$ cat config.mk
export PLATFORM = ihp-sg13g2
export DESIGN_NAME = sqrt_datapath_flat
export DESIGN_NICKNAME = d
export VERILOG_FILES = /design/src/rtl/sqrt_datapath_if.sv /design/src/rtl/sqrt_datapath.sv /design/src/flat_wrapper.sv
export SDC_FILE = /design/constraint.sdc
export NUM_CORES = 1
export LEC_CHECK = 0
export BUFFER_PORTS_ARGS = -buffer_cell sg13g2_buf_2
export CAP_MARGIN = 20
export CORE_MARGIN = 18
export CORE_UTILIZATION = 58
export DETAILED_ROUTE_END_ITERATION = 12
export GPL_TIMING_DRIVEN = 1
export PLACE_DENSITY = 0.81
export REMOVE_ABC_BUFFERS = 1
export SETUP_SLACK_MARGIN = 0.5
export SKIP_LAST_GASP = 1
export SLEW_MARGIN = 25
export SYNTH_ARGS = -nofsm -noshare
export SYNTH_HDL_FRONTEND = slang
export SYNTH_SLANG_ARGS = --single-unit
$ cat constraint.sdc
create_clock -name clk -period 1.5 [get_ports clk]
set_input_delay 0.15 -clock clk [delete_from_list [all_inputs] [get_ports clk]]
set_output_delay 0.15 -clock clk [all_outputs]
set_load 0.005 [all_outputs]
$ cat src/rtl/sqrt_datapath_if.sv
// rtl/sqrt_datapath_if.sv - controller/datapath enable interface for the square-root unit
interface sqrt_datapath_if #(
    parameter int WIDTH = 8
);
    logic [WIDTH-1:0]   din;
    logic               en_a;
    logic               en_del;
    logic               en_sq;
    logic               en_out;
    logic               ld_add;
    logic               greater;
    logic [WIDTH/2-1:0] dout;
    logic               valid;

    modport master (
        output din, en_a, en_del, en_sq, en_out, ld_add,
        input  greater, dout, valid
    );

    modport slave (
        input  din, en_a, en_del, en_sq, en_out, ld_add,
        output greater, dout, valid
    );
endinterface

$ cat src/rtl/sqrt_datapath.sv
// rtl/sqrt_datapath.sv - integer square-root datapath summing successive odd numbers
module sqrt_datapath #(
    parameter int WIDTH = 8
) (
    input  logic         clk,
    input  logic         clr,
    sqrt_datapath_if.slave bus
);
    localparam int HW = WIDTH / 2;
    localparam int DW = HW + 2;

    // SQ tracks (k+1)^2 and DEL tracks 2k+3 after k adds; SQ reaches 2^WIDTH at most
    logic [WIDTH-1:0] a;
    logic [WIDTH:0]   sq;
    logic [DW-1:0]    del;
    logic             load_any;

    assign bus.greater = sq > {1'b0, a};
    assign load_any    = !bus.ld_add && (bus.en_a || bus.en_sq || bus.en_del);

    // Operand register: loaded on a load cycle, held during accumulation
    always_ff @(posedge clk or posedge clr) begin
        if (clr)
            a <= '0;
        else if (bus.en_a && !bus.ld_add)
            a <= bus.din;
    end

    // Running square: saturates once it exceeds A so late add cycles are harmless
    always_ff @(posedge clk or posedge clr) begin
        if (clr)
            sq <= (WIDTH+1)'(1);
        else if (bus.en_sq) begin
            if (!bus.ld_add)
                sq <= (WIDTH+1)'(1);
            else if (!bus.greater)
                sq <= sq + (WIDTH+1)'(del);
        end
    end

    // Odd increment: steps by two alongside SQ and freezes with it
    always_ff @(posedge clk or posedge clr) begin
        if (clr)
            del <= DW'(3);
        else if (bus.en_del) begin
            if (!bus.ld_add)
                del <= DW'(3);
            else if (!bus.greater)
                del <= del + DW'(2);
        end
    end

    // Result register: root is (DEL>>1)-1, taken from the pre-edge DEL
    always_ff @(posedge clk or posedge clr) begin
        if (clr)
            bus.dout <= '0;
        else if (bus.en_out)
            bus.dout <= del[HW:1] - HW'(1);
    end

    // Valid flag: a new load invalidates the result, and wins over en_out
    always_ff @(posedge clk or posedge clr) begin
        if (clr)
            bus.valid <= 1'b0;
        else if (load_any)
            bus.valid <= 1'b0;
        else if (bus.en_out)
            bus.valid <= 1'b1;
    end
endmodule

$ cat src/flat_wrapper.sv
// flat-port wrapper written by rule: the top's interface ports become plain ports
module sqrt_datapath_flat 
#(
    parameter int WIDTH = 8
)
  (clk, clr, bus_din, bus_en_a, bus_en_del, bus_en_sq, bus_en_out, bus_ld_add, bus_greater, bus_dout, bus_valid);
  sqrt_datapath_if #(.WIDTH(WIDTH)) bus_i ();
  input  logic clk;
  input  logic clr;
  input wire logic [$bits(bus_i.din)-1:0] bus_din;
  input wire logic [$bits(bus_i.en_a)-1:0] bus_en_a;
  input wire logic [$bits(bus_i.en_del)-1:0] bus_en_del;
  input wire logic [$bits(bus_i.en_sq)-1:0] bus_en_sq;
  input wire logic [$bits(bus_i.en_out)-1:0] bus_en_out;
  input wire logic [$bits(bus_i.ld_add)-1:0] bus_ld_add;
  output wire logic [$bits(bus_i.greater)-1:0] bus_greater;
  output wire logic [$bits(bus_i.dout)-1:0] bus_dout;
  output wire logic [$bits(bus_i.valid)-1:0] bus_valid;
  assign bus_i.din = bus_din;
  assign bus_i.en_a = bus_en_a;
  assign bus_i.en_del = bus_en_del;
  assign bus_i.en_sq = bus_en_sq;
  assign bus_i.en_out = bus_en_out;
  assign bus_i.ld_add = bus_ld_add;
  assign bus_greater = bus_i.greater;
  assign bus_dout = bus_i.dout;
  assign bus_valid = bus_i.valid;
  sqrt_datapath #(.WIDTH(WIDTH)) u_core (.clk(clk), .clr(clr), .bus(bus_i));
endmodule
After elaboration in Yosys (flattened, before gate mapping)

Cells that the tools add are included.

Register bits: 28
Input bits: 15
Output and inout port bits: 6
Logic and storage cells: 24

Add/sub/neg operators: 3
Order comparisons: 1
Eq/ne operators: 1
Multiplexer cells: 6
Reductions and logical operators: 8

Operators by type and width:

| cell                  | number |
|---|---|
| $mux W9               | 2 |
| $mux W6               | 2 |
| $add A9 B6 Y9         | 1 |
| $gt A9 B8 Y1          | 1 |
| $add A6 B2 Y6 const B | 1 |
| $reduce_and A2 Y1     | 2 |
| $sub A4 B1 Y4 const B | 1 |
| $logic_and A1 B1 Y1   | 2 |
| $logic_or A1 B1 Y1    | 2 |
| $mux W1               | 2 |
| $ne A2 B2 Y1 const B  | 1 |
| $reduce_bool A2 Y1    | 1 |
| $logic_not A1 Y1      | 1 |

Longest topological paths before layout

Gate-level depths: netlist (run 1).

Depth after elaboration: 4
Mapped depth: 9
Mapped depth without buffers: 7

Least setup slack after synthesis (run 1)

OpenSTA, ideal clock, no wires.

Kind: register to register
From: reg u_core.sq[3]
To: reg u_core.sq[0]
Library setup time: 119 ps
Arrival: 1,049 ps
Required time: 1,381 ps
Path slack: 332 ps
Cell stages (with the launch flop): 9
Path buffers: 1
Period minus slack after synthesis: 1,168 ps
Path through: dfrbpq_1 > nor2b_1 > a221oi_1 > a221oi_1 > o21ai_1 > buf_2 > nor2b_1 > mux2_1 > a21o_1

Cells in the longest elaborated chain, start to end: 3

Ends and longest elaborated chain:

| element                     | line                | source |
|---|---|---|
| from (decl)                 | sqrt_datapath.sv:14 | `logic [WIDTH:0] sq;` |
| from (signal assigned)      | sqrt_datapath.sv:32 | `sq <= (WIDTH+1)'(1);` |
| from (signal assigned)      | sqrt_datapath.sv:35 | `sq <= (WIDTH+1)'(1);` |
| from (signal assigned)      | sqrt_datapath.sv:37 | `sq <= sq + (WIDTH+1)'(del);` |
| $gt A9 B8 Y1                | sqrt_datapath.sv:18 | `assign bus.greater = sq > {1'b0, a};` |
| $ne A2 B2 Y1 (no line)      | -                   |  |
| $reduce_and A2 Y1 (no line) | -                   |  |

No other way between the ends.
A chain may end at the register's enable or synchronous reset.

Worst setup path in the final report (run 1)

From: reg u_core.sq[5]
To: reg u_core.sq[0]

The elaborated chain is that of the path after synthesis.

==> results of run 1 <==
==> what timing repair did <==
action,in CTS,in global routing
setup buffers,13,14
gates resized for setup,23,14
setup endpoints to repair,16,16
pin swaps,22,10
==> worst max-delay path, cell delays in order (launching register included) <==
cell and delay (ns):
dfrbpq_2 0.22, a221oi_1 0.16, nand3_1 0.11, o21ai_1 0.17, buf_2 0.15, nor2b_2 0.12
mux2_1 0.17, a21o_1 0.12
==> routing by layer <==
| metal | GRT usage, % | wire length [µm] | share of wire [%] | up-vias |
|---|---|---|---|---|
| Metal5 | 0 | 0 | 0 | - |
| Metal4 | 0.242 | 559 | 8.9 | 0 |
| Metal3 | 10.1 | 2470 | 39 | 94 |
| Metal2 | 20.2 | 3260 | 52 | 769 |
| Metal1 | - | - | - | 823 |
==> path summary, 6_finish.rpt <==
path	cells after the start	slack, ns	start	endpoint
max	7	0.16	u_core.sq[5]	u_core.sq[0]
min	3	0.11	bus_din[7]	u_core.a[7]
max reg2reg	7	0.16	u_core.sq[5]	u_core.sq[0]
min reg2reg	2	0.30	u_core.bus.valid	u_core.bus.valid
max in group asynchronous	3	0.88	clr	u_core.bus.valid
min in group asynchronous	2	0.32	clr	u_core.a[5]
==> through the flow <==
stage	total power, µW	worst slack (ns)	setup TNS [ns]	util (%)
after global placement	2200	0.156	0	65.6
after CTS	2690	0.188	0	70.6
after global routing	3090	0.0586	0	74.2
after detailed placement	2250	0.0216	0	65.6
after floorplan	1980	-0.0115	-0.0115	-
final	2930	0.165	0	74.2
==> state kept, by name (all words and copies together), names as in the netlist <==
signal,flops
u_core.a,8
u_core.bus.dout,4
u_core.bus.valid,1
u_core.del,6
u_core.sq,9
==> cell usage after synthesis (all sizes together) <==
cell,instances,area [µm²]
and4,2,29.0
dfrbpq,28,1370
nand2b,7,68.9
or3,3,39.9
o21ai,27,245
xor2,1,14.5
or2,1,9.07
inv,22,120
a21o,2,25.4
nand4,3,32.7
nor2,14,102
or4,1,14.5
nand3,5,45.4
nor3,1,9.07
a22oi,3,32.5
nor2b,11,99.8
and2,1,9.07
a21oi,12,109
xnor2,6,87.1
mux2,9,165
and3,1,12.7
buf,9,92.5
a221oi,8,116
nor4,1,10.9
nand2,24,174
==> layout make-up <==
cell class / count / area, µm² / share of cell area [%]
sequential: 28 / 1390 / 38.2
inverter: 22 / 129 / 3.54
multi-input combinational: 143 / 1500 / 41.3
clock buffer: 5 / 72.6 / 2.00
timing repair buffer: 59 / 544 / 15.0
==> kinds of logic after synthesis <==
kind of cell,after synthesis,share of synthesized area (%)
AND/OR/NAND/NOR,75,21.6
AO/OA/AOI/OAI,52,17.4
buffers and inverters,31,6.99
flip-flops,28,45.2
multiplexers,9,5.44
XOR/XNOR,7,3.35
==> power by group through the flow <==
| stage | clock (µW) | sequential [µW] | combinational (µW) |
|---|---|---|---|
| finish | 274 | 1410 | 1250 |
| global route | 305 | 1420 | 1360 |
| CTS | 283 | 1400 | 1010 |
| detailed placement | 0 | 1410 | 839 |
| global placement | 0 | 1400 | 805 |
| floorplan | 0 | 1390 | 588 |
==> flow_metrics.env, run 1 <==
export IMPL_fillerInstances=216
export IMPL_drv_cap=0
export IMPL_syn_inst=202
export IMPL_max_slew_margin_pct=87.9
export IMPL_cts_tree="built"
export IMPL_yosys_warnings=1
export IMPL_ys_ff_latch=28
export IMPL_avgRoutedWirePerCell_um=24.5
export IMPL_cp_end_kind="flop"
export IMPL_cts_sinks=28
export IMPL_power_frac_seq_pct=48.0
export IMPL_start_kind="flop"
export IMPL_worst_pin_slew_ns=0.303
export IMPL_status="finished clean"
export IMPL_power_frac_clock_pct=9.4
export IMPL_portBuffers=20
export IMPL_rsz0062_at_grt="true"
export IMPL_antenna_left=0
export IMPL_final_cells=257
export IMPL_vias_per_cell=6.56
export IMPL_grt_max_degree=9
export IMPL_cts_root_buf="buf_4"
export IMPL_power_density_nw_per_um2=807
export IMPL_die_x_um=108
export IMPL_num_tap_cells=0
export IMPL_synth_seq_area_share_pct=45.2
export IMPL_drive_gt1_share_pct=25.3
export IMPL_io_pins=21
export IMPL_post_route_period_util_pct=89.0
export IMPL_final_common_cell="buf_2"
export IMPL_setup_viol=0
export IMPL_antenna_found_initial=0
export IMPL_layout_common_cells="28 x buf_2, 27 x o21ai_1, 27 x buf_1"
export IMPL_hp_class="primary input to flop"
export IMPL_syn_to_final_growth_pct=19.8
export IMPL_syn_mean_instance_area_um2=15.0
export IMPL_skew_ns=0.00769
export IMPL_cts_htree_levels=2
export IMPL_gp_congestion=0.478
export IMPL_worst_ir_drop_vdd_mv=9.85
export IMPL_dr_pass1_iters=4
export IMPL_drtIter0Drc=229
export IMPL_cts_path_max_buffers=2
export IMPL_num_antenna_cells=0
export IMPL_clk_pin_slew_ns=0.05
export IMPL_dpl_cell_count=225
export IMPL_cts_hold_buf=0
export IMPL_drv_fanout=0
export IMPL_hold_viol=0
export IMPL_internal_power_uw=2090
export IMPL_dp_hpwl_mm=4.21
export IMPL_grt_ovfl_total=0
export IMPL_grt_pass1_vias=1578
export IMPL_power_leakage_uw=0.103
export IMPL_insertion_delay_ns=0.20
export IMPL_p_switching_uw=846
export IMPL_ys_types=31
export IMPL_rows=18
export IMPL_critical_path_max_fanout=7
export IMPL_fp_dieH_um=108
export IMPL_routed_wl_mm=6.29
export IMPL_start_util_pct=62.0
export IMPL_crit_type="flop to flop"
export IMPL_core_area_um2=4900
export IMPL_die_area_um2=11700
export IMPL_final_nets=274
export IMPL_final_cell_area_um2=3640
export IMPL_critical_path_required_ns=1.58
export IMPL_vias=1686
export IMPL_clock_fmax_ghz=0.749
export IMPL_placed_area_um2=3210
export IMPL_whs_ns=0.111
export IMPL_synthesis_area_um2=3040
export IMPL_grt_use_total_pct=7.27
export IMPL_drc=0
export IMPL_grt_pass1_wl_mm=9.83
export IMPL_period_needed_ns=1.34
export IMPL_critPathArrivalTime_ns=1.41
export IMPL_swShare_pct=28.8
export IMPL_numCtsBuffers=5
export IMPL_final_max_slew_viol_count=0
export IMPL_p_comb_share_pct=42.6
Note: power is estimated with default switching activity, not from simulation.
==> run 2, diff against run 1 <==
Settings changed: CORE_UTILIZATION 58 to 52, PLACE_DENSITY 0.81 to 0.77.
Clock period 1.5 ns to 1.12 ns, I/O delays scaled along.
==> run 2 against run 1 <==
Net effect:
- the run now ends with setup timing unresolved
- clock skew decreased by 0.0043 ns
- register-to-register slack got worse by 0.43 ns
- sequential share of layout area fell by 4.7 points
- sequential cell count did not move
- global-route usage about the same
- critical endpoint is now bus_greater
- highest routed layer unchanged
==> flow_metrics.env, run 2 (same netlist as run 1, synthesis figures left out) <==
export IMPL_grt_use_total_pct=7.31
export IMPL_routed_wl_mm=6.63
export IMPL_dp_hpwl_mm=4.42
export IMPL_drtIter0Drc=114
export IMPL_cts_root_buf="buf_4"
export IMPL_start_util_pct=55.7
export IMPL_worst_pin_slew_ns=0.228
export IMPL_utilization_pct=75.6
export IMPL_layout_common_cells="67 x buf_1, 33 x buf_2, 27 x o21ai_1"
export IMPL_metal3_length_mm=2.71
export IMPL_vias=1811
export IMPL_avgRoutedWirePerCell_um=21.5
export IMPL_path_cells="buf_1, nor2_1, o21ai_1, a221oi_1, o21ai_1, buf_2, inv_4, buf_8, buf_1, buf_2"
export IMPL_grt_pass1_wl_mm=10.3
export IMPL_dr_pass1_iters=4
export IMPL_antenna_left=0
export IMPL_core_area_um2=5450
export IMPL_drv_cap=0
export IMPL_critical_path_required_ns=1.01
export IMPL_fp_dieH_um=112
export IMPL_rsz0062_at_grt="true"
export IMPL_period_needed_ns=1.38
export IMPL_critPathTopFamily="buffers and inverters"
export IMPL_final_setup_worst_slack_ns=-0.264
export IMPL_power_leakage_uw=0.114
export IMPL_final_common_cell="buf_1"
export IMPL_reg_top3="u_core.sq (9), u_core.a (8), u_core.del (6)"
export IMPL_clock_fmax_ghz=0.722
export IMPL_largest_reg_flops=9
export IMPL_rows=19
export IMPL_num_antenna_cells=0
export IMPL_post_route_period_util_pct=124
export IMPL_metal2_length_mm=3.55
export IMPL_max_stage_delay_ns=0.20
export IMPL_worst_ir_drop_vdd_mv=13.5
export IMPL_cts_hold_buf=0
export IMPL_cp_end_kind="output port"
export IMPL_path_buf_inv=6
export IMPL_die_area_um2=12600
export IMPL_critPathArrivalTime_ns=1.27
export IMPL_fillerInstances=235
export IMPL_seqCellArea_um2=1380
export IMPL_gp_congestion=0.465
export IMPL_regMostFlops="u_core.sq"
export IMPL_whs_ns=0.0668
export IMPL_numCtsBuffers=5
export IMPL_status="finished with violations"
export IMPL_num_tap_cells=0
export IMPL_final_nets=325
export IMPL_grt_ovfl_total=0
export IMPL_hp_class="primary input to flop"
export IMPL_max_slew_margin_pct=90.9
export IMPL_cts_htree_levels=2
export IMPL_drc=0
export IMPL_grt_max_degree=9
export IMPL_drv_fanout=0
export IMPL_metal4WireLength_um=376
export IMPL_critical_path_max_fanout=4
export IMPL_syn_to_final_growth_pct=35.7
export IMPL_cts_tree="built"
export IMPL_drive_gt1_share_pct=23.7
export IMPL_setup_viol=15
export IMPL_clk_pin_slew_ns=0.05
export IMPL_io_pins=21
export IMPL_start_kind="flop"
export IMPL_crit_type="flop to output port"
export IMPL_dpl_cell_count=276
export IMPL_cts_sinks=28
export IMPL_final_cells=308
export IMPL_vias_per_cell=5.88
export IMPL_die_x_um=112
export IMPL_skew_ns=0.00344
export IMPL_cts_path_max_buffers=2
export IMPL_violations="setup timing"
export IMPL_hold_viol=0
export IMPL_insertion_delay_ns=0.20
export IMPL_multi_input_area_um2=1500
export IMPL_grt_pass1_vias=1772
export IMPL_crit_slowest_cell="dfrbpq_2"
export IMPL_power_density_nw_per_um2=1050
export IMPL_portBuffers=20
export IMPL_antenna_found_initial=0
export IMPL_final_max_slew_viol_count=0
==> run 2: changes by cell type in the layout (fill, tap and decap cells not counted), moves of 3 or more <==
cell      delta
buf_1       +40
buf_2        +5
buf_8        +3
dfrbpq_1     +4
dfrbpq_2     -4
==> run 2: cell type report <==
class	count	share of cell area (%)
clock buffer	5	1.76
inverter	22	3.30
multi-input combinational	143	36.5
sequential	28	33.6
timing repair buffer	110	24.9
==> run 2: worst min-delay path, delay by kind of cell <==
family | cells | cell delay, ns
AOI/OAI and AO/OA | 1 | 0.03
buffers and inverters | 1 | 0.06
and+or+nand+nor | 1 | 0.03
==> run 2: per-layer routing <==
metal	part of all wire, %	vias up	global-route usage (%)
Metal1	-	924	-
Metal2	53	811	19.5
Metal3	41	76	10.8
Metal4	5.7	0	0
Metal5	0	-	0
==> run 2: worst paths after layout <==
kind | start | endpoint | slack [ns] | depth (start not counted)
setup / recovery | u_core.sq[0] | bus_greater | -0.26 | 10
hold / removal | bus_din[1] | u_core.a[1] | 0.07 | 3
setup reg to reg | u_core.a[2] | u_core.sq[2] | -0.26 | 10
hold reg to reg | u_core.bus.dout[2] | u_core.bus.dout[2] | 0.30 | 2
max in group asynchronous | clr | u_core.sq[7] | 0.59 | 3
min in group asynchronous | clr | u_core.a[3] | 0.23 | 2
==> run 2: report_power, final <==
group / internal [µW] / total [µW] / switching (µW)
logic: 1200 / 2110 / 907
clock network: 166 / 377 / 212
registers: 1710 / 1830 / 123
==> run 2: stage by stage <==
stage | setup WS [ns] | setup TNS, ns | total power, µW | area (µm²)
floorplan | -0.392 | -4.16 | 2650 | 2940
global placement | -0.143 | -1.46 | 3240 | 3630
detailed placement | -0.172 | -1.72 | 3270 | 3630
CTS | -0.226 | -2.22 | 3930 | 3950
global route | -0.365 | -4.45 | 4550 | 4120
finish | -0.264 | -3.16 | 4310 | 4120
==> run 2: repair_timing <==
| item | in CTS | in global routing |
|---|---|---|
| setup buffers | 21 | 6 |
| pin swaps | 20 | 6 |
| gates resized for setup | 21 | 24 |
| cloned | 0 | 0 |
| setup endpoints to repair | 19 | 23 |
==> run 3, diff against run 2 <==
Settings changed: CELL_PAD_IN_SITES_DETAIL_PLACEMENT set to 1, CELL_PAD_IN_SITES_GLOBAL_PLACEMENT set to 2, CORE_UTILIZATION 52 to 34, PLACE_DENSITY 0.77 to not set, PLACE_DENSITY_LB_ADDON set to 0.1.
==> run 3 against run 2 <==
Net effect:
- maximum frequency up 3.8%
- sequential power about the same
- largest power group unchanged
- register-to-register slack better by 0.05 ns
- the flow still finishes with violations (setup timing)
==> flow_metrics.env, run 3 (same netlist as run 1, synthesis figures left out) <==
export IMPL_dr_pass1_iters=4
export IMPL_path_buf_inv=3
export IMPL_final_cells=289
export IMPL_r2r_slack_ns=-0.21
export IMPL_status="finished with violations"
export IMPL_start_util_pct=35.6
export IMPL_max_slew_margin_pct=90.9
export IMPL_period_needed_ns=1.33
export IMPL_grt_use_total_pct=5.67
export IMPL_r2r_worst_path_cells=10
export IMPL_routed_wl_mm=6.92
export IMPL_fp_dieH_um=130
export IMPL_final_common_cell="buf_1"
export IMPL_final_cell_area_um2=3930
export IMPL_drv_fanout=0
export IMPL_cts_tree="built"
export IMPL_layout_common_cells="53 x buf_1, 31 x buf_2, 27 x o21ai_1"
export IMPL_whs_ns=0.0769
export IMPL_num_antenna_cells=0
export IMPL_clk_pin_slew_ns=0.05
export IMPL_setup_viol=15
export IMPL_grt_pass1_wl_mm=11.2
export IMPL_reg_top3="u_core.sq (9), u_core.a (8), u_core.del (6)"
export IMPL_worst_ir_drop_vdd_mv=9.36
export IMPL_critical_path_required_ns=1.20
export IMPL_grt_ovfl_total=0
export IMPL_timing_rr_end="u_core.sq[6]"
export IMPL_regMostFlops="u_core.sq"
export IMPL_antenna_found_initial=0
export IMPL_hold_viol=0
export IMPL_drive_gt1_share_pct=24.9
export IMPL_start_kind="flop"
export IMPL_drc=0
export IMPL_power_leakage_uw=0.279
export IMPL_grt_max_degree=9
export IMPL_largest_reg_flops=9
export IMPL_critical_path_max_fanout=4
export IMPL_placed_area_um2=3550
export IMPL_portBuffers=20
export IMPL_io_pins=21
export IMPL_final_nets=306
export IMPL_cts_root_buf="buf_4"
export IMPL_dp_hpwl_mm=5.34
export IMPL_power_density_nw_per_um2=1030
export IMPL_antenna_left=0
export IMPL_core_area_um2=8530
export IMPL_rows=24
export IMPL_syn_to_final_growth_pct=29.4
export IMPL_cts_path_max_buffers=2
export IMPL_seqCellArea_um2=1380
export IMPL_dpl_cell_count=268
export IMPL_path_cells="buf_1, nand2b_2, a221oi_1, buf_2, o21ai_1, o21ai_1, buf_2, nor2b_1, mux2_1, o21ai_1"
export IMPL_holdPathEnd="u_core.a[4]"
export IMPL_rsz0062_at_grt="true"
export IMPL_max_stage_delay_ns=0.20
export IMPL_hp_class="primary input to flop"
export IMPL_die_area_um2=17000
export IMPL_final_max_slew_viol_count=0
export IMPL_avgRoutedWirePerCell_um=23.9
export IMPL_clock_fmax_ghz=0.750
export IMPL_num_tap_cells=0
export IMPL_fillerInstances=617
export IMPL_drv_cap=0
export IMPL_drtIter0Drc=75
export IMPL_min_from="bus_din[4]"
export IMPL_r2r_start="u_core.sq[1]"
export IMPL_vias=1654
export IMPL_vias_per_cell=5.72
export IMPL_multi_input_area_um2=1520
export IMPL_cts_htree_levels=2
export IMPL_critPathTopFamily="compound AO/OA/AOI/OAI gates"
export IMPL_numCtsBuffers=5
export IMPL_cts_sinks=28
export IMPL_critPathArrivalTime_ns=1.41
export IMPL_crit_top_cell="o21ai_1"
export IMPL_crit_slowest_cell="dfrbpq_2"
export IMPL_insertion_delay_ns=0.20
export IMPL_final_setup_worst_slack_ns=-0.213
export IMPL_crit_type="flop to flop"
export IMPL_cp_end_kind="flop"
export IMPL_post_route_period_util_pct=119
export IMPL_pre_cts_slack_ns=-0.244
export IMPL_violations="setup timing"
export IMPL_gp_congestion=0.463
export IMPL_grt_pass1_vias=1838
export IMPL_worst_pin_slew_ns=0.228
export IMPL_hold_path_depth=3
export IMPL_skew_ns=0.00606
export IMPL_utilization_pct=46.0
export IMPL_die_x_um=130
## run 3: changes by cell type in the layout (fill, tap and decap cells not counted), sizes merged
cell	previous run	this run
buf	115	96
## run 3: what timing repair did
action	in CTS	in global routing
pin swaps	18	13
endpoints found under the setup margin	20	20
hold buffers	0	0
setup buffers	11	5
endpoints found under the hold margin	0	0
gates resized for setup	20	25
## run 3: per-layer routing
| layer | GRT usage, % | vias to the layer above | routed length [µm] |
|---|---|---|---|
| Metal1 | - | 896 | - |
| Metal2 | 14.7 | 733 | 3970 |
| Metal3 | 8.69 | 25 | 2830 |
| Metal4 | 0.0550 | 0 | 122 |
| Metal5 | 0 | - | 0 |
## run 3: worst min-delay path, delay by kind of cell
kind / cells / cell delay (ns)
buffers and inverters: 1 / 0.06
AOI/OAI and AO/OA: 1 / 0.04
and+or+nand+nor: 1 / 0.03
## run 3: worst max path at each step
stage	start	end	slack (ns)	cells after the start
final	u_core.sq[1]	u_core.sq[6]	-0.21	10
after global routing	u_core.sq[1]	u_core.sq[6]	-0.30	10
after CTS	u_core.sq[1]	u_core.sq[0]	-0.20	8
after detailed placement	u_core.sq[1]	u_core.sq[1]	-0.24	9
after global placement	u_core.a[5]	u_core.sq[0]	-0.20	8
after floorplan	u_core.sq[3]	u_core.sq[8]	-0.39	7
## run 3: cell type report
class / instances / share of cell area, %
multi-input combinational: 143 / 38.7
clock buffer: 5 / 1.85
inverter: 22 / 3.42
timing repair buffer: 91 / 20.9
sequential: 28 / 35.2
## run 3: through the flow
step	setup TNS [ns]	total power [µW]
6_report	-2.47	4050
5_1_grt	-3.86	4290
4_1_cts	-2.36	3890
3_5_place_dp	-2.42	3250
3_3_place_gp	-2.09	3190
2_1_floorplan	-4.16	2650
## run 3: report_power, final
| group | switching [µW] | internal, µW | total [µW] |
|---|---|---|---|
| clock | 209 | 165 | 374 |
| sequential | 110 | 1700 | 1810 |
| combinational | 863 | 998 | 1860 |
| total | 1180 | 2860 | 4050 |
